### config.mk
export PLATFORM = ihp-sg13g2
export DESIGN_NAME = boron_decrypt_sequencer
export DESIGN_NICKNAME = d
export VERILOG_FILES = /design/src/rtl/boron_decrypt_sequencer.sv
export SDC_FILE = /design/constraint.sdc
export NUM_CORES = 1
export LEC_CHECK = 0
export BUFFER_PORTS_ARGS = -buffer_cell sg13g2_buf_2
export CAP_MARGIN = 0
export CORE_UTILIZATION = 48
export DETAILED_ROUTE_END_ITERATION = 10
export PLACE_DENSITY = 0.91
export SKIP_LAST_GASP = 1
export SYNTH_ARGS = -nofsm -noshare
export SYNTH_HDL_FRONTEND = slang
export SYNTH_SLANG_ARGS = --single-unit
### constraint.sdc
create_clock -name clk_i -period 2.6 [get_ports clk_i]
set_clock_uncertainty 0.15 [all_clocks]
set_input_delay 0.13 -clock clk_i [delete_from_list [all_inputs] [get_ports clk_i]]
set_output_delay 0.13 -clock clk_i [all_outputs]
set_load 0.01 [all_outputs]
### src/rtl/boron_decrypt_sequencer.sv
// Iterative round controller for the BORON 64-bit block decryption path.
// Whitens the accepted ciphertext, then steps the external inverse-round datapath NROUNDS times.
//
// state   | meaning
// --------+----------------------------------------------------------
// ST_IDLE | waiting for ciphertext; rk_idx_o presents the whitening key
// ST_RUN  | one inverse round per clock; r_round counts down to 0
// ST_DONE | plaintext held on out_data_o until out_ready_i
module boron_decrypt_sequencer #(
  parameter int NROUNDS = 25,
  parameter int IDXW    = 5
) (
  input  logic            clk_i,
  input  logic            rst_ni,
  input  logic            in_valid_i,
  output logic            in_ready_o,
  input  logic [63:0]     in_data_i,
  output logic [IDXW-1:0] rk_idx_o,
  input  logic [63:0]     rk_i,
  output logic [63:0]     dp_data_o,
  input  logic [63:0]     dp_data_i,
  output logic            out_valid_o,
  input  logic            out_ready_i,
  output logic [63:0]     out_data_o,
  output logic            busy_o,
  output logic [IDXW-1:0] round_o
);

  typedef enum logic [1:0] {
    ST_IDLE = 2'd0,
    ST_RUN  = 2'd1,
    ST_DONE = 2'd2
  } state_t;

  state_t          r_fsm;
  state_t          w_fsm_nxt;
  logic [63:0]     r_state;
  logic [63:0]     w_state_nxt;
  logic [IDXW-1:0] r_round;
  logic [IDXW-1:0] w_round_nxt;

  always_ff @(posedge clk_i or negedge rst_ni) begin
    if (!rst_ni) begin
      r_fsm   <= ST_IDLE;
      r_state <= '0;
      r_round <= '0;
    end else begin
      r_fsm   <= w_fsm_nxt;
      r_state <= w_state_nxt;
      r_round <= w_round_nxt;
    end
  end

  // Handshake and key-index outputs depend only on the registered FSM/counter.
  always_comb begin
    w_fsm_nxt   = r_fsm;
    w_state_nxt = r_state;
    w_round_nxt = r_round;
    in_ready_o  = 1'b0;
    out_valid_o = 1'b0;
    busy_o      = 1'b0;
    rk_idx_o    = '0;
    case (r_fsm)
      ST_IDLE: begin
        in_ready_o = 1'b1;
        rk_idx_o   = IDXW'(NROUNDS);
        if (in_valid_i) begin
          w_state_nxt = in_data_i ^ rk_i;
          w_round_nxt = IDXW'(NROUNDS - 1);
          w_fsm_nxt   = ST_RUN;
        end
      end
      ST_RUN: begin
        busy_o      = 1'b1;
        rk_idx_o    = r_round;
        w_state_nxt = dp_data_i ^ rk_i;
        // Counter parks at zero on the final round rather than wrapping.
        if (r_round == '0) begin
          w_fsm_nxt = ST_DONE;
        end else begin
          w_round_nxt = r_round - IDXW'(1);
        end
      end
      ST_DONE: begin
        out_valid_o = 1'b1;
        if (out_ready_i) begin
          w_fsm_nxt = ST_IDLE;
        end
      end
      default: begin
        w_fsm_nxt = ST_IDLE;
      end
    endcase
  end

  assign dp_data_o  = r_state;
  assign out_data_o = r_state;
  assign round_o    = r_round;

endmodule

### ihp-sg13g2_excerpts/config.mk
# Excerpt of ihp-sg13g2/config.mk
# A value set with ?= is a default, which the design's own settings replace.
export DONT_USE_CELLS += \
sg13g2_lgcp_1 \
sg13g2_sighold \
sg13g2_slgcp_1 \
sg13g2_dfrbp_2
export IO_PLACER_V ?= Metal2
export IO_PLACER_H ?= Metal3
export MIN_ROUTING_LAYER    ?= Metal2
export MAX_ROUTING_LAYER    ?= Metal5
### ihp-sg13g2_excerpts/tech.lef
# Excerpt of ihp-sg13g2/lef/sg13g2_tech.lef
LAYER Metal1
  TYPE ROUTING ;
  DIRECTION HORIZONTAL ;
  PITCH 0.42 ;
  WIDTH 0.16 ;
END Metal1
LAYER Metal2
  TYPE ROUTING ;
  DIRECTION VERTICAL ;
  PITCH 0.48 ;
  WIDTH 0.20 ;
END Metal2
LAYER Metal3
  TYPE ROUTING ;
  DIRECTION HORIZONTAL ;
  PITCH 0.42 ;
  WIDTH 0.20 ;
END Metal3
LAYER Metal4
  TYPE ROUTING ;
  DIRECTION VERTICAL ;
  PITCH 0.48 ;
  WIDTH 0.20 ;
END Metal4
LAYER Metal5
  TYPE ROUTING ;
  DIRECTION HORIZONTAL ;
  PITCH 0.42 ;
  WIDTH 0.20 ;
END Metal5
# Excerpt of ihp-sg13g2/lef/sg13g2_stdcell.lef
SITE CoreSite
  CLASS CORE ;
  SIZE 0.48 BY 3.78 ;
END CoreSite
### ihp-sg13g2_excerpts/setRC.tcl
# Excerpt of ihp-sg13g2/setRC.tcl
# Resistance in kohm and capacitance in pF, per um of wire. Final timing uses extracted values instead.
set_layer_rc -layer Metal2 -resistance 2.53519E-03 -capacitance 1.69121E-04
set_layer_rc -layer Metal3 -resistance 1.54329E-03 -capacitance 1.82832E-04
set_layer_rc -layer Metal4 -resistance 6.31424E-04 -capacitance 1.66454E-04
set_layer_rc -layer Metal5 -resistance 6.84051E-04 -capacitance 8.57431E-05
set_wire_rc -signal -resistance 2.07259E-03 -capacitance 1.73072E-04
set_wire_rc -clock -resistance 2.48603E-03 -capacitance 1.44812E-04
### ihp-sg13g2_excerpts/cells.lib
/* An excerpt, not the whole library; the values are those that the flow read. It holds, for a
   selection of cell families, the type with the most total area after synthesis (run 1). It also
   covers part of the worst setup path after layout (run 1). Delay tables are given for some arcs of
   that path. Everything else is left out. */
/* ihp-sg13g2/lib/sg13g2_stdcell_typ_1p20V_25C.lib */
library (sg13g2_stdcell_typ_1p20V_25C) {
  delay_model : table_lookup;
  capacitive_load_unit (1,pf);
  leakage_power_unit : "1pW";
  time_unit : "1ns";
  voltage_unit : "1V";
  input_threshold_pct_fall : 50;
  input_threshold_pct_rise : 50;
  nom_temperature : 25;
  nom_voltage : 1.2;
  output_threshold_pct_fall : 50;
  output_threshold_pct_rise : 50;
  slew_lower_threshold_pct_fall : 20;
  slew_lower_threshold_pct_rise : 20;
  slew_upper_threshold_pct_fall : 80;
  slew_upper_threshold_pct_rise : 80;
  operating_conditions (sg13g2_stdcell_typ_1p20V_25C) {
    process : 1;
    temperature : 25;
    voltage : 1.2;
  }
  lu_table_template (TIMING_DELAY_7x7ds1) {
    variable_1 : input_net_transition;
    variable_2 : total_output_net_capacitance;
  }
  cell (sg13g2_buf_2) {
    area : 9.072;
    pin (X) {
      direction : "output";
      function : "A";
      timing () {
        related_pin : "A";
        timing_sense : positive_unate;
        timing_type : combinational;
        cell_rise (TIMING_DELAY_7x7ds1) {
          index_1 ("0.0186, 0.0966, 0.174, 0.3294, 0.6408, 1.263, 2.5074");
          index_2 ("0.001, 0.0468, 0.078, 0.1296, 0.216, 0.36, 0.6");
          values ( \
            "0.0560683, 0.126202, 0.169967, 0.241918, 0.362315, 0.562233, 0.895548", \
            "0.0935084, 0.164723, 0.20844, 0.280341, 0.400506, 0.601202, 0.934418", \
            "0.117733, 0.190429, 0.234213, 0.306203, 0.42641, 0.626761, 0.960431", \
            "0.152792, 0.229717, 0.272788, 0.344359, 0.46425, 0.664215, 0.997503", \
            "0.200937, 0.287749, 0.330368, 0.401223, 0.520785, 0.719891, 1.05289", \
            "0.26609, 0.368462, 0.411913, 0.48229, 0.601108, 0.800279, 1.13212", \
            "0.354724, 0.48041, 0.528316, 0.600564, 0.719995, 0.917843, 1.24889" \
          );
        }
      }
    }
    pin (A) {
      direction : "input";
      capacitance : 0.00261926;
    }
  }
  cell (sg13g2_dfrbpq_1) {
    area : 48.9888;
    cell_leakage_power : 510.516;
    pin (Q) {
      direction : "output";
      function : "IQ";
      timing () {
        related_pin : "CLK";
        timing_sense : non_unate;
        timing_type : rising_edge;
        cell_rise (TIMING_DELAY_7x7ds1) {
          index_1 ("0.0186, 0.0966, 0.174, 0.3294, 0.6408, 1.263, 2.5074");
          index_2 ("0.001, 0.0234, 0.039, 0.0648, 0.108, 0.18, 0.3");
          values ( \
            "0.156312, 0.221556, 0.264872, 0.336742, 0.456284, 0.655461, 0.98727", \
            "0.193883, 0.259702, 0.303134, 0.374646, 0.494267, 0.693571, 1.02603", \
            "0.219552, 0.28525, 0.328671, 0.400172, 0.519756, 0.718981, 1.05283", \
            "0.258003, 0.323679, 0.367198, 0.438686, 0.558207, 0.75734, 1.0894", \
            "0.313349, 0.378983, 0.422406, 0.494019, 0.613563, 0.812697, 1.14462", \
            "0.389671, 0.455303, 0.498808, 0.570266, 0.689911, 0.889149, 1.22102", \
            "0.492522, 0.55849, 0.601935, 0.673454, 0.793027, 0.992345, 1.32417" \
          );
        }
      }
    }
    pin (CLK) {
      direction : "input";
      capacitance : 0.00276968;
    }
    pin (D) {
      direction : "input";
      capacitance : 0.00141962;
    }
    pin (RESET_B) {
      direction : "input";
      capacitance : 0.00508666;
    }
    ff (IQ,IQN) {
      clear : "RESET_B'";
      clocked_on : "CLK";
      next_state : "D";
    }
  }
  cell (sg13g2_mux2_1) {
    area : 18.144;
    cell_leakage_power : 246.339;
    pin (X) {
      direction : "output";
      function : "(!S*A0)+(S*A1)";
    }
    pin (A0) {
      direction : "input";
      capacitance : 0.00278055;
    }
    pin (A1) {
      direction : "input";
      capacitance : 0.00288461;
    }
    pin (S) {
      direction : "input";
      capacitance : 0.00505031;
    }
  }
  cell (sg13g2_o21ai_1) {
    area : 9.072;
    pin (Y) {
      direction : "output";
      function : "!((A1+A2)*B1)";
      timing () {
        related_pin : "A2";
        timing_sense : negative_unate;
        timing_type : combinational;
        cell_rise (TIMING_DELAY_7x7ds1) {
          index_1 ("0.0186, 0.0966, 0.174, 0.3294, 0.6408, 1.263, 2.5074");
          index_2 ("0.001, 0.0234, 0.039, 0.0648, 0.108, 0.18, 0.3");
          values ( \
            "0.0584838, 0.216364, 0.323736, 0.501108, 0.797254, 1.29094, 2.11355", \
            "0.0878974, 0.251992, 0.359716, 0.537206, 0.834034, 1.32767, 2.1505", \
            "0.108542, 0.286795, 0.394957, 0.572486, 0.869307, 1.3633, 2.186", \
            "0.138326, 0.351492, 0.466028, 0.646014, 0.942668, 1.43697, 2.25916", \
            "0.182284, 0.454787, 0.590403, 0.787454, 1.09313, 1.58775, 2.4096", \
            "0.246029, 0.602823, 0.773941, 1.01491, 1.36082, 1.8818, 2.7062", \
            "0.341258, 0.812032, 1.03885, 1.34698, 1.78162, 2.39048, 3.28783" \
          );
        }
      }
    }
    pin (A1) {
      direction : "input";
      capacitance : 0.00337155;
    }
    pin (A2) {
      direction : "input";
      capacitance : 0.0033406;
    }
    pin (B1) {
      direction : "input";
      capacitance : 0.00320963;
    }
  }
  cell (sg13g2_xnor2_1) {
    area : 14.5152;
    cell_leakage_power : 194.767;
    pin (Y) {
      direction : "output";
      function : "!(A^B)";
    }
    pin (A) {
      direction : "input";
      capacitance : 0.00562179;
    }
    pin (B) {
      direction : "input";
      capacitance : 0.00508831;
    }
  }
}
== After elaboration in Yosys (flattened, before gate mapping) ==
Cells that the tools add are included.
Storage, ports and cells
  register bits: 71
  memories kept: 0
  memory bits (writable): 0
  bits in read-only memories: 0
  word-level logic and storage cells: 31
  bits in latches: 0
  input port bits: 196
Cells by class
  $mul: 0
  eq/ne operators: 6
  shift operators: 0
  $lt $le $gt $ge: 0
  add/subtract/negate cells: 1
  reductions and logical operators: 6
  muxes and demuxes: 13
  bitwise operators: 2
  div/mod/pow operators: 0
Operators with widths (count)
  64-bit one-hot mux with 2 select lines: 1
  64-bit bitwise XOR: 2
  64-bit 2-to-1 mux: 1
  5-bit one-hot mux with 2 select lines: 2
  5-bit 2-to-1 mux: 2
  2-bit != test (second input constant): 4
  2-bit 2-to-1 mux: 3
  2-bit one-hot mux with 3 select lines: 1
  3-bit AND reduction: 2
  5-bit zero test: 1
  5-bit by 1-bit subtractor with 5-bit output (second input constant): 1
  1-bit 2-to-1 mux: 3
  2-bit by 1-bit == test with 1-bit output (second input constant): 1
  2-bit == test (second input constant): 1
  2-bit zero test: 1
  2-bit AND reduction: 1
  2-bit nonzero test: 1

== Depth between registers and ports, before layout ==
Gate-level depths: netlist (run 1).
  depth after elaboration: 3
  mapped depth: 8
  depth with buffers taken out: 5

== Worst setup path after synthesis (run 1) ==
Ideal clock, no wire load.
  path kind: reg2reg
  start point: reg r_fsm[0]
  end point: reg r_state[16] (netlist: dp_data_o[16])
  setup slack: 1.605 ns
  path buffers: 4
  arrival: 0.718 ns
  setup time: 0.127 ns
  cell stages (with the launch flop): 8
  clock period less this slack: 0.995 ns
  cells stage by stage: dfrbpq_1 -> buf_8 -> o21ai_1 -> buf_4 -> buf_16 -> buf_16 -> nand2_2 -> o21ai_1
On the way
  longest elaborated chain between the ends: 3
  elaborated cells on any way between the ends: 6
RTL lines
  from (decl): RTL line 35  | state_t r_fsm;
  from (signal assigned): RTL line 48  | r_fsm <= w_fsm_nxt;
  2-bit by 1-bit == test with 1-bit output or 2-bit zero test (tied branches): RTL line 63  | case (r_fsm)
  2-bit nonzero test (no source line) or 2-bit != test (tied branches)
  2-bit AND reduction (no source line)
  to (signal assigned): RTL line 49  | r_state <= w_state_nxt;
  to (decl): RTL line 37  | logic [63:0] r_state;
Parallel ways exist; a longest one is shown, timed or not.
A chain may end at the register's enable or synchronous reset.

== Worst setup path after layout (run 1) ==
  start point: reg r_fsm[0]
  end point: reg r_state[11] (netlist: dp_data_o[11])
The elaborated chain is that of the path after synthesis.

== The excerpt's cells in the synthesized netlist (run 1) ==
Instances and area
  dfrbpq_1: count 71, total area 3478.2 um^2
  mux2_1: count 64, total area 1161.2 um^2
  xnor2_1: count 64, total area 929.0 um^2
  o21ai_1: count 72, total area 653.2 um^2
  other types (20): count 184, total area 1808.9 um^2
  total: count 455, total area 8030.5 um^2

== Slew, load and delay along the final worst setup path (run 1) ==
With extracted wires. A load is pins plus wire; the timer also models wire resistance, so a delay can differ from the table's value at that load.
Launch
  path kind: reg2reg
  clock arrival at the launching flip-flop: 0.3184 ns
Arcs
  dfrbpq_1: arc CLK -> Q, edges rise -> rise, input wire delay 0.0000 ns, slew at the input 0.0313 ns, fanout 8, output load 0.0445 pF, cell delay 0.2859 ns, arrival at the output 0.6043 ns
  buf_1: arc A -> X, edges rise -> rise, input wire delay 0.0003 ns, slew at the input 0.1852 ns, fanout 8, output load 0.0335 pF, cell delay 0.2010 ns, arrival at the output 0.8056 ns
  buf_2: arc A -> X, edges rise -> rise, input wire delay 0.0003 ns, slew at the input 0.1426 ns, fanout 8, output load 0.0547 pF, cell delay 0.1903 ns, arrival at the output 0.9962 ns
  buf_1: arc A -> X, edges rise -> rise, input wire delay 0.0014 ns, slew at the input 0.1186 ns, fanout 8, output load 0.0528 pF, cell delay 0.2369 ns, arrival at the output 1.2345 ns
  mux2_1: arc S -> X, edges rise -> fall, input wire delay 0.0007 ns, slew at the input 0.2194 ns, fanout 1, output load 0.0112 pF, cell delay 0.2322 ns, arrival at the output 1.4674 ns
  xnor2_1: arc B -> Y, edges fall -> fall, input wire delay 0.0002 ns, slew at the input 0.0575 ns, fanout 1, output load 0.0023 pF, cell delay 0.0934 ns, arrival at the output 1.5610 ns
  dlygate4sd3_1: arc A -> X, edges fall -> fall, input wire delay 0.0000 ns, slew at the input 0.0362 ns, fanout 1, output load 0.0083 pF, cell delay 0.3940 ns, arrival at the output 1.9550 ns
  o21ai_1: arc A2 -> Y, edges fall -> rise, input wire delay 0.0002 ns, slew at the input 0.0518 ns, fanout 1, output load 0.0076 pF, cell delay 0.1180 ns, arrival at the output 2.0732 ns
At the end point
  arrival: 2.0733 ns
  required time: 2.6308 ns
  setup slack: 0.5575 ns

==> impl_metrics.py, run 1 <==
metrics = {
    "pwr": {
        "pwr-share-clk": 0.131,
        "combPwrFrac": 0.442,
        "switchingPower_uw": 1900,
        "power_density_nw_per_um2": 459,
        "seqPwrFrac": 0.428,
        "internal-power_uw": 4070,
        "peakVddDrop_mv": 5.22,
        "switching_share": 0.318,
        "p_leak_uw": 0.345,
    },
    "timing": {
        "rsz0062_at_grt": "false",
        "period_share": 0.786,
        "setup_viol": 0,
        "hold_viol_final": 0,
        "tightest_slew_ps": 512,
        "fin_hold_ws_ps": 148,
        "drv_slew": 0,
        "drv_fanout": 1,
        "relSlewSlack": 0.796,
        "fin_crit_ps": 2040,
        "fmax_ghz": 0.490,
        "finalSetupTns_ps": 0,
    },
    "routing": {
        "wl_metal3_mm": 10.9,
        "vias": 5192,
        "vias_per_cell": 5.72,
        "routedLengthmetal2_mm": 16.3,
        "drt-wirelength-per-cell_um": 32.3,
        "wirelength_mm": 29.3,
        "first_iter_violations": 464,
        "drc": 0,
        "first_pass_iters": 4,
        "wl_metal4_mm": 2.12,
        "drtAntennaViolNets": 0,
    },
    "synthesis": {
        "ys_seq_area_frac": 0.433,
        "syn_area_um2": 8030,
        "avgSynthCellArea_um2": 17.6,
        "synthDistinctLibCells": 24,
        "ys_top_cells_by_area": "dfrbpq_1 43%, mux2_1 14%, xnor2_1 12%",
        "ys_ff_latch": 71,
        "syn-num-nets": 651,
        "synth_top_area_share": 0.433,
        "ys.warnings.count": 1,
        "synth_area_leader_cell": "dfrbpq_1",
        "syn_inst": 455,
    },
    "clock_tree": {
        "cts_resized": 0,
        "cts_buffers": 17,
        "clk_pin_slew_worst_paths_ps": 30,
        "cts_tree": "done",
        "cts.sinks": 71,
        "cts-root-buf": "buf_4",
        "max-clock-path-buffers": 2,
        "clock_latency_ps": 320,
        "htree_levels": 4,
    },
    "grt": {
        "antenna_found_initial": 0,
        "grt_pass1_vias": 4983,
        "track_usage": 0.141,
        "grt_max_degree": 17,
        "grt-ovfl-total": 0,
        "grt_pass1_wl_mm": 41.3,
    },
    "worst_setup_path": {
        "r2r_start": "r_fsm[0]",
        "cp.required_ps": 2630,
        "crit_start": "r_fsm[0]",
        "cp.depth": 7,
        "crit_family": "buffers and inverters",
        "crit_slowest_cell": "dlygate4sd3_1",
        "regToRegSetupSlack_ps": 560,
        "path_common_cell": "buf_1",
        "crit_arrival_ps": 2070,
        "worst-path-max-fanout": 8,
        "crit_type": "reg -> reg",
        "worst-r2r-cell-count": 7,
        "cp_cell_sequence": "buf_1 > buf_2 > buf_1 > mux2_1 > xnor2_1 > dlygate4sd3_1 > o21ai_1",
        "crit_buf_inv": 4,
        "cp-end-kind": "register",
        "cp-start-kind": "register",
        "r2r-end": "dp_data_o[11]",
        "cp_slowest_stage_delay_ps": 390,
    },
    "layout": {
        "drive_above_1_share": 0.418,
        "area_delta_synth_final_pct": 62.2,
        "n_antenna_cell": 0,
        "layout.nets": 1096,
        "final_cell_mix": "339 x buf_2, 132 x dlygate4sd3_1, 72 x o21ai_1, 71 x dfrbpq_1",
        "final_common_cell": "buf_2",
    },
    "min_path": {
        "whs_endpoint": "dp_data_o[33]",
        "min_from": "dp_data_o[33]",
        "hold_depth": 2,
        "holdCritPathClass": "reg -> reg",
    },
    "placement": {
        "gp_congestion": 0.623,
        "hpwlAfterDp_mm": 19.7,
        "portBuffers": 336,
    },
    "floorplan": {
        "die_w_um": 164,
        "std_cell_rows": 33,
        "die_area_um2": 27000,
        "die_h_um": 164,
        "n_tap_cell": 0,
        "initial_core_util": 0.500,
        "fp.coreArea_um2": 16000,
        "io_pins": 337,
    },
    "status": {
        "status": "finished, violations left",
        "violations": "fanout limit",
    },
    "run": {
        "drv_cap": 0,
    },
}
## metrics by stage
stage               power (uW)  setup slack (ps)  std cells  instance area, um2   util
floorplan                 3880              1600        455                8030      -
global placement          4640              1070        749               10400  0.650
detailed placement        4730              1020        749               10400  0.650
CTS                       5840               659        905               13000  0.810
global route              6250               460        907               13000  0.812
finish                    5970               558        907               13000  0.812
## cells by family (layout without fill, tap and decap cells)
| kind of cell | Yosys count | after routing | share of synthesized area |
|---|---|---|---|
| xor gates and xnor gates | 64 | 64 | 0.116 |
| muxes | 64 | 64 | 0.145 |
| and+or+nand+nor | 84 | 84 | 0.0888 |
| AOI/OAI and AO/OA | 79 | 79 | 0.0906 |
| buffers and inverters | 93 | 545 | 0.127 |
| DFF | 71 | 71 | 0.433 |
## worst min-delay path, delay by kind of cell, from the launching register on
family | cells | cell delay, ps
flip-flops | 1 | 190
AO/OA/AOI/OAI | 1 | 40
AND/OR/NAND/NOR | 1 | 40
## sequential cells by signal (all words and copies together), names as in the netlist
signal	flops
round_o	5
dp_data_o	64
r_fsm	2
## power by group through the flow
stage | Clock, uW | Combinational (uW) | Sequential (uW)
3_3_place_gp | 0 | 2130 | 2510
6_report | 782 | 2640 | 2560
4_1_cts | 780 | 2540 | 2530
5_1_grt | 830 | 2810 | 2610
2_1_floorplan | 0 | 1330 | 2550
3_5_place_dp | 0 | 2200 | 2530
## how the worst max path moves through the flow
stage                                to
after floorplan           dp_data_o[16]
after global placement    dp_data_o[11]
after detailed placement  dp_data_o[51]
after CTS                 dp_data_o[30]
after global routing      dp_data_o[11]
final                     dp_data_o[11]
## per-layer routing
metal | vias up | global-route usage | share of wire
Metal1 | 2405 | - | -
Metal4 | 2 | 0.0108 | 0.072
Metal3 | 298 | 0.176 | 0.37
Metal5 | - | 0 | 0.000068
Metal2 | 2487 | 0.404 | 0.56
## synthesized netlist by cell type
library cell / number
nand2_2: 20
xnor2_1: 64
inv_2: 1
a21o_1: 2
or3_1: 1
nand2b_1: 1
or2_1: 1
and2_1: 3
mux2_1: 64
buf_16: 3
buf_1: 64
dfrbpq_1: 71
a21oi_1: 3
a22oi_1: 2
nand2_1: 45
nor2_1: 7
inv_4: 1
nor3_1: 4
nand2b_2: 1
buf_8: 9
o21ai_1: 72
inv_1: 3
buf_4: 12
nor2b_1: 1
## area by class of cell
type	instances	area, um2
clock inverter	9	49.0
timing repair buffer	514	5540
multi-input combinational	291	3530
fill	532	3020
sequential	71	3480
clock buffer	17	392
inverter	5	34.5
## repair_timing
action | 4_1_cts | 5_1_grt
hold endpoints to repair | 69 | 1
hold buffers | 130 | 2
setup buffers | 0 | 0
(Power assumes the default switching activity.)
==> run 2: changes to the inputs <==
--- a/config.mk
+++ b/config.mk
@@ -5,11 +5,12 @@
 export SDC_FILE = /design/constraint.sdc
 export NUM_CORES = 1
 export LEC_CHECK = 0
+export ABC_AREA = 1
 export BUFFER_PORTS_ARGS = -buffer_cell sg13g2_buf_2
 export CAP_MARGIN = 0
-export CORE_UTILIZATION = 48
+export CORE_UTILIZATION = 46
 export DETAILED_ROUTE_END_ITERATION = 10
-export PLACE_DENSITY = 0.91
+export PLACE_DENSITY = 0.85
 export SKIP_LAST_GASP = 1
 export SYNTH_ARGS = -nofsm -noshare
 export SYNTH_HDL_FRONTEND = slang
==> constraint.sdc (replaced) <==
create_clock -name clk_i -period 2 [get_ports clk_i]
set_clock_uncertainty 0.15 [all_clocks]
set_input_delay 0.1 -clock clk_i [delete_from_list [all_inputs] [get_ports clk_i]]
set_output_delay 0.1 -clock clk_i [all_outputs]
set_load 0.01 [all_outputs]
==> run 2 against run 1 <==
The flow finishes with violations (hold timing, fanout limit). Critical endpoint is now dp_data_o[46]. Global-route usage is 2.0 points higher. Hold slack worse by 170 ps. Wire length up 28%. First-iteration DRC count rose by 48%. Critical path depth rose by 4. Worst setup slack lost 480 ps. Maximum frequency grew 6.5%. Clock power increased by 120%. Synthesized cell count increased by 60%. Register-to-register slack got worse by 480 ps. Cell count grew 40%. Sequential power grew 33%.
==> impl_metrics.py, run 2 <==
metrics = {
    "worst_setup_path": {
        "worst-path-max-fanout": 7,
        "cp_slowest_stage_delay_ps": 400,
        "cp-end-kind": "register",
        "cp_cell_sequence": "inv_2 > nand2_2 > inv_8 > buf_1 > nand2_1 > nand2_1 > nand2_1 > dlygate4sd3_1 > nand3_1 > dlygate4sd3_1 > nand2_1",
        "crit_type": "reg -> reg",
        "cp.required_ps": 2020,
        "crit_arrival_ps": 1940,
        "crit_slowest_cell": "dlygate4sd3_1",
        "cp-start-kind": "register",
        "path_common_cell": "nand2_1",
    },
    "clock_tree": {
        "cts.sinks": 71,
        "htree_levels": 4,
        "max-clock-path-buffers": 2,
        "clk_pin_slew_worst_paths_ps": 30,
        "clock_latency_ps": 290,
        "cts-root-buf": "buf_8",
        "cts_tree": "done",
        "cts_buffers": 17,
    },
    "routing": {
        "vias": 7440,
        "first_pass_iters": 5,
        "vias_per_cell": 5.84,
        "drt-wirelength-per-cell_um": 29.5,
        "drc": 0,
        "first_iter_violations": 689,
        "wirelength_mm": 37.5,
        "drtAntennaViolNets": 0,
    },
    "placement": {
        "dpl.cell_count": 1032,
        "gp_congestion": 0.618,
        "preCtsSetupSlack_ps": 504,
        "hpwlAfterDp_mm": 22.5,
        "portBuffers": 336,
    },
    "timing": {
        "fin_ws_ps": 81.8,
        "tightest_slew_ps": 265,
        "fmax_ghz": 0.521,
        "drv_fanout": 1,
        "fin_hold_ws_ps": -20.7,
        "finalSetupTns_ps": 0,
        "drv_slew": 0,
        "rsz0062_at_grt": "false",
        "setup_viol": 0,
        "relSlewSlack": 0.894,
        "hold_viol_final": 5,
        "fin_crit_ps": 1920,
        "period_share": 0.959,
    },
    "floorplan": {
        "die_w_um": 175,
        "fp.coreArea_um2": 18900,
        "initial_core_util": 0.475,
        "n_tap_cell": 0,
        "io_pins": 337,
        "die_area_um2": 30600,
        "die_h_um": 175,
        "std_cell_rows": 36,
    },
    "status": {
        "violations": "hold timing, fanout limit",
        "status": "finished, violations left",
    },
    "layout": {
        "layout.nets": 1462,
        "final_cell_mix": "389 x nand2_1, 343 x buf_2, 213 x dlygate4sd3_1, 69 x dfrbpq_1, 67 x nand3_1",
        "fillers": 585,
        "n_antenna_cell": 0,
        "layout.cells.non_filler": 1273,
        "area_delta_synth_final_pct": 77.0,
        "largest_register_ffs": 64,
        "utilization": 0.841,
        "drive_above_1_share": 0.296,
        "final_common_cell": "nand2_1",
    },
    "synthesis": {
        "ys_ff_latch": 71,
        "ys_top_cells_by_area": "dfrbpq_1 39%, nand2_1 31%, nand3b_1 9.0%",
        "synth.top_cells.by_count": "390 x nand2_1, 71 x dfrbpq_1, 70 x buf_1",
        "syn-num-nets": 924,
        "synthDistinctLibCells": 25,
        "synth_most_common_cell": "nand2_1",
        "avgSynthCellArea_um2": 12.4,
        "ys.flop_type": "dfrbpq_1",
        "syn_inst": 728,
        "syn_area_um2": 9000,
        "synth_area_leader_cell": "dfrbpq_1",
        "ys_seq_area_frac": 0.386,
        "ys.warnings.count": 1,
        "synth_top_area_share": 0.386,
    },
    "grt": {
        "track_usage": 0.161,
        "grt_pass1_wl_mm": 55.4,
        "grt_pass1_vias": 7208,
        "grt-ovfl-total": 0,
        "antenna_found_initial": 0,
        "grt_max_degree": 17,
    },
    "pwr": {
        "peakVddDrop_mv": 20.0,
        "power_density_nw_per_um2": 652,
        "p_leak_uw": 0.395,
    },
    "run": {
        "drv_cap": 0,
    },
    "min_path": {
        "holdCritPathClass": "in -> reg",
    },
}
==> run 2: changes by cell type in the layout (fill, tap and decap cells not counted), sizes merged, moves of 2 or more <==
cell / previous run / this run
nand3b: 0 / 64
o21ai: 72 / 1
inv: 14 / 19
buf: 399 / 418
a21oi: 3 / 5
and2: 3 / 0
nor3: 4 / 1
nand2: 65 / 398
xnor2: 64 / 0
mux2: 64 / 0
dlygate4sd3: 132 / 213
nand3: 0 / 67
nand4: 0 / 5
==> run 2: area by class of cell <==
cell class / instances / area (um2) / area share
Clock inverter: 9 / 49.0 / 0.00307
Clock buffer: 17 / 749 / 0.0470
Sequential cell: 71 / 3480 / 0.218
Multi-Input combinational cell: 552 / 4570 / 0.287
Inverter: 10 / 70.8 / 0.00444
Timing Repair Buffer: 614 / 7020 / 0.440
==> run 2: worst max-delay path, delay by kind of cell, from the launching register on <==
family	cells	cell delay (ps)
buffers and inverters	5	1030
DFF	1	200
and+or+nand+nor	6	410
==> run 2: timing repair <==
item / in CTS / in global routing
endpoints found under the setup margin: 0 / 22
endpoints found under the hold margin: 71 / 1
hold buffers: 212 / 1
setup buffers: 0 / 2
gates resized for setup: 0 / 9
==> run 2: per-stage QoR <==
step,power (uW),instance area (um2)
global route,10900,15900
CTS,9960,15900
floorplan,5890,9000
finish,10400,15900
detailed placement,7350,11600
global placement,7230,11600
==> run 2: worst paths after layout <==
path	from	endpoint	slack [ps]	cells past startpoint
max in group asynchronous	rst_ni	dp_data_o[19]	860	4
setup reg to reg	r_fsm[1]	dp_data_o[46]	80	11
hold / removal	in_data_i[40]	dp_data_o[40]	-20	5
min in group asynchronous	rst_ni	dp_data_o[46]	230	2
setup / recovery	r_fsm[1]	dp_data_o[46]	80	11
hold reg to reg	dp_data_o[46]	dp_data_o[46]	150	2
==> run 2: logic make-up (layout without fill, tap and decap cells) <==
group / after synthesis / after routing / share of synthesized area
DFF: 71 / 71 / 0.386
xor gates and xnor gates: 1 / 1 / 0.00161
buffers and inverters: 105 / 650 / 0.107
and+or+nand+nor: 543 / 543 / 0.496
AOI/OAI and AO/OA: 8 / 8 / 0.00926
==> run 2: where the power goes <==
group | switching (uW) | internal, uW
clock | 520 | 1210
combinational | 2770 | 2480
sequential | 446 | 2950
total | 3740 | 6650
==> run 2: metal layers <==
layer / vias up / wire length, um / global-route usage
Metal5: - / 8 / 0
Metal4: 2 / 4100 / 0.0260
Metal3: 568 / 14900 / 0.217
Metal2: 3471 / 18500 / 0.429
Metal1: 3399 / - / -
==> run 3: changes to the inputs <==
==> constraint.sdc (replaced) <==
create_clock -name clk_i -period 2 [get_ports clk_i]
set_clock_uncertainty 0.15 [all_clocks]
set_input_delay 0.2 -clock clk_i [delete_from_list [all_inputs] [get_ports clk_i]]
set_output_delay 0.2 -clock clk_i [all_outputs]
set_load 0.01 [all_outputs]
==> run 3 against run 2 <==
The flow finishes with violations (fanout limit). Power fell by 12%. Wire length fell by 25%. Non-clock buffer count fell by 156. Sequential power barely moved. Combinational power fell by 22%. Highest routed layer unchanged. Cell count fell by 12%. Utilization fell by 13 points. Hold slack improved by 28 ps. First-iteration DRC count fell by 56%.
==> impl_metrics.py, run 3 (synthesis gave the netlist of run 2 again) <==
metrics = {
    "layout": {
        "n_antenna_cell": 0,
        "final_cell_mix": "390 x nand2_1, 340 x buf_2, 71 x dfrbpq_1, 67 x nand3_1, 64 x nand3b_1",
        "area_delta_synth_final_pct": 48.9,
        "drive_above_1_share": 0.331,
        "largest_register_ffs": 64,
        "layout.nets": 1306,
        "layout.cells.non_filler": 1117,
        "final_common_cell": "nand2_1",
    },
    "timing": {
        "relSlewSlack": 0.894,
        "period_share": 0.804,
        "setup_viol": 0,
        "fmax_ghz": 0.622,
        "finalSetupTns_ps": 0,
        "tightest_slew_ps": 266,
        "drv_slew": 0,
        "rsz0062_at_grt": "false",
        "drv_fanout": 1,
        "hold_viol_final": 0,
        "fin_crit_ps": 1610,
    },
    "placement": {
        "hpwlAfterDp_mm": 21.9,
        "gp_congestion": 0.635,
        "portBuffers": 336,
        "dpl.cell_count": 1030,
    },
    "worst_setup_path": {
        "crit_type": "reg -> out",
        "r2r-end": "dp_data_o[0]",
        "cp.depth": 6,
        "cp-start-kind": "register",
        "cp_slowest_stage_delay_ps": 220,
        "cp-end-kind": "primary output",
        "crit_slowest_cell": "dfrbpq_1",
        "worst-r2r-cell-count": 10,
        "regToRegSetupSlack_ps": 490,
        "cp_cell_sequence": "inv_2 > nand2_2 > inv_8 > buf_1 > buf_1 > buf_2",
        "path_common_cell": "buf_1",
        "crit_buf_inv": 5,
        "crit_family": "buffers and inverters",
        "worst-path-max-fanout": 8,
        "crit_start": "r_fsm[1]",
        "crit_arrival_ps": 1260,
        "endpoint": "busy_o",
        "r2r_start": "r_fsm[1]",
        "cp.required_ps": 1650,
    },
    "clock_tree": {
        "max-clock-path-buffers": 2,
        "cts_tree": "done",
        "clk_pin_slew_worst_paths_ps": 30,
        "cts.sinks": 71,
        "cts-root-buf": "buf_8",
        "cts_resized": 0,
        "cts_buffers": 17,
        "clock_latency_ps": 290,
        "htree_levels": 4,
    },
    "floorplan": {
        "io_pins": 337,
        "n_tap_cell": 0,
        "fp.coreArea_um2": 18900,
        "die_area_um2": 30600,
        "die_w_um": 175,
        "std_cell_rows": 36,
        "die_h_um": 175,
        "initial_core_util": 0.475,
    },
    "grt": {
        "track_usage": 0.122,
        "grt_pass1_vias": 6023,
        "antenna_found_initial": 0,
        "grt-ovfl-total": 0,
        "grt_pass1_wl_mm": 42.0,
        "grt_max_degree": 17,
    },
    "run": {
        "drv_cap": 0,
    },
    "routing": {
        "wirelength_mm": 28.1,
        "drc": 0,
        "drt-wirelength-per-cell_um": 25.1,
        "first_pass_iters": 5,
        "vias": 5913,
        "vias_per_cell": 5.29,
        "first_iter_violations": 302,
        "drtAntennaViolNets": 0,
    },
    "status": {
        "status": "finished, violations left",
        "violations": "fanout limit",
    },
    "pwr": {
        "power_density_nw_per_um2": 684,
        "p_leak_uw": 0.470,
        "peakVddDrop_mv": 18.1,
    },
    "min_path": {
        "holdCritPathClass": "in -> reg",
    },
}
-- run 3: final cells by class --
type / count / area (um2)
multi-input combinational: 552 / 4570
clock buffer: 17 / 749
clock inverter: 9 / 49.0
timing repair buffer: 458 / 4490
inverter: 10 / 70.8
fill: 885 / 5540
sequential: 71 / 3480
-- run 3: worst min path at each step --
stage | startpoint | endpoint | slack (ps) | cells after the start
after detailed placement | dp_data_o[48] | dp_data_o[48] | 150 | 2
after global routing | in_valid_i | round_o[4] | 10 | 3
after floorplan | rst_ni | dp_data_o[0] | 150 | 0
final | rk_i[32] | dp_data_o[32] | 7 | 4
after CTS | rk_i[32] | dp_data_o[32] | 2 | 4
after global placement | dp_data_o[46] | dp_data_o[46] | 150 | 2
-- run 3: where the power goes --
group / switching [uW] / total [uW] / internal, uW
Combinational: 2360 / 4080 / 1720
Clock: 493 / 1700 / 1210
Sequential: 430 / 3380 / 2950
-- run 3: worst min-delay path: stages --
cell and delay, ps:
buf_2 60, nand2_1 50, nand3_1 50, nand2_1 50
-- run 3: metal layers --
layer,vias to the layer above,GRT usage,part of all wire,routed length [um]
Metal3,158,0.190,0.45,12600
Metal4,2,0.00192,0.034,945
Metal2,2662,0.308,0.52,14600
Metal5,-,0,0.00018,5
Metal1,3091,-,-,-
-- run 3: timing repair --
action	CTS	global route
endpoints found under the hold margin	63	0
setup buffers	0	0
hold buffers	61	0
-- run 3: stage by stage --
step | setup WS (ps) | power (uW) | hold slack [ps] | instance area [um2] | util
final | 393 | 9170 | 7.42 | 13400 | 0.708
after global routing | 276 | 9790 | 14.1 | 13400 | 0.708
after CTS | 376 | 9160 | 1.84 | 13400 | 0.708
after detailed placement | 523 | 7330 | 146 | 11600 | 0.613
after global placement | 545 | 7230 | 145 | 11600 | 0.613
after floorplan | 943 | 5890 | 147 | 9000 | -
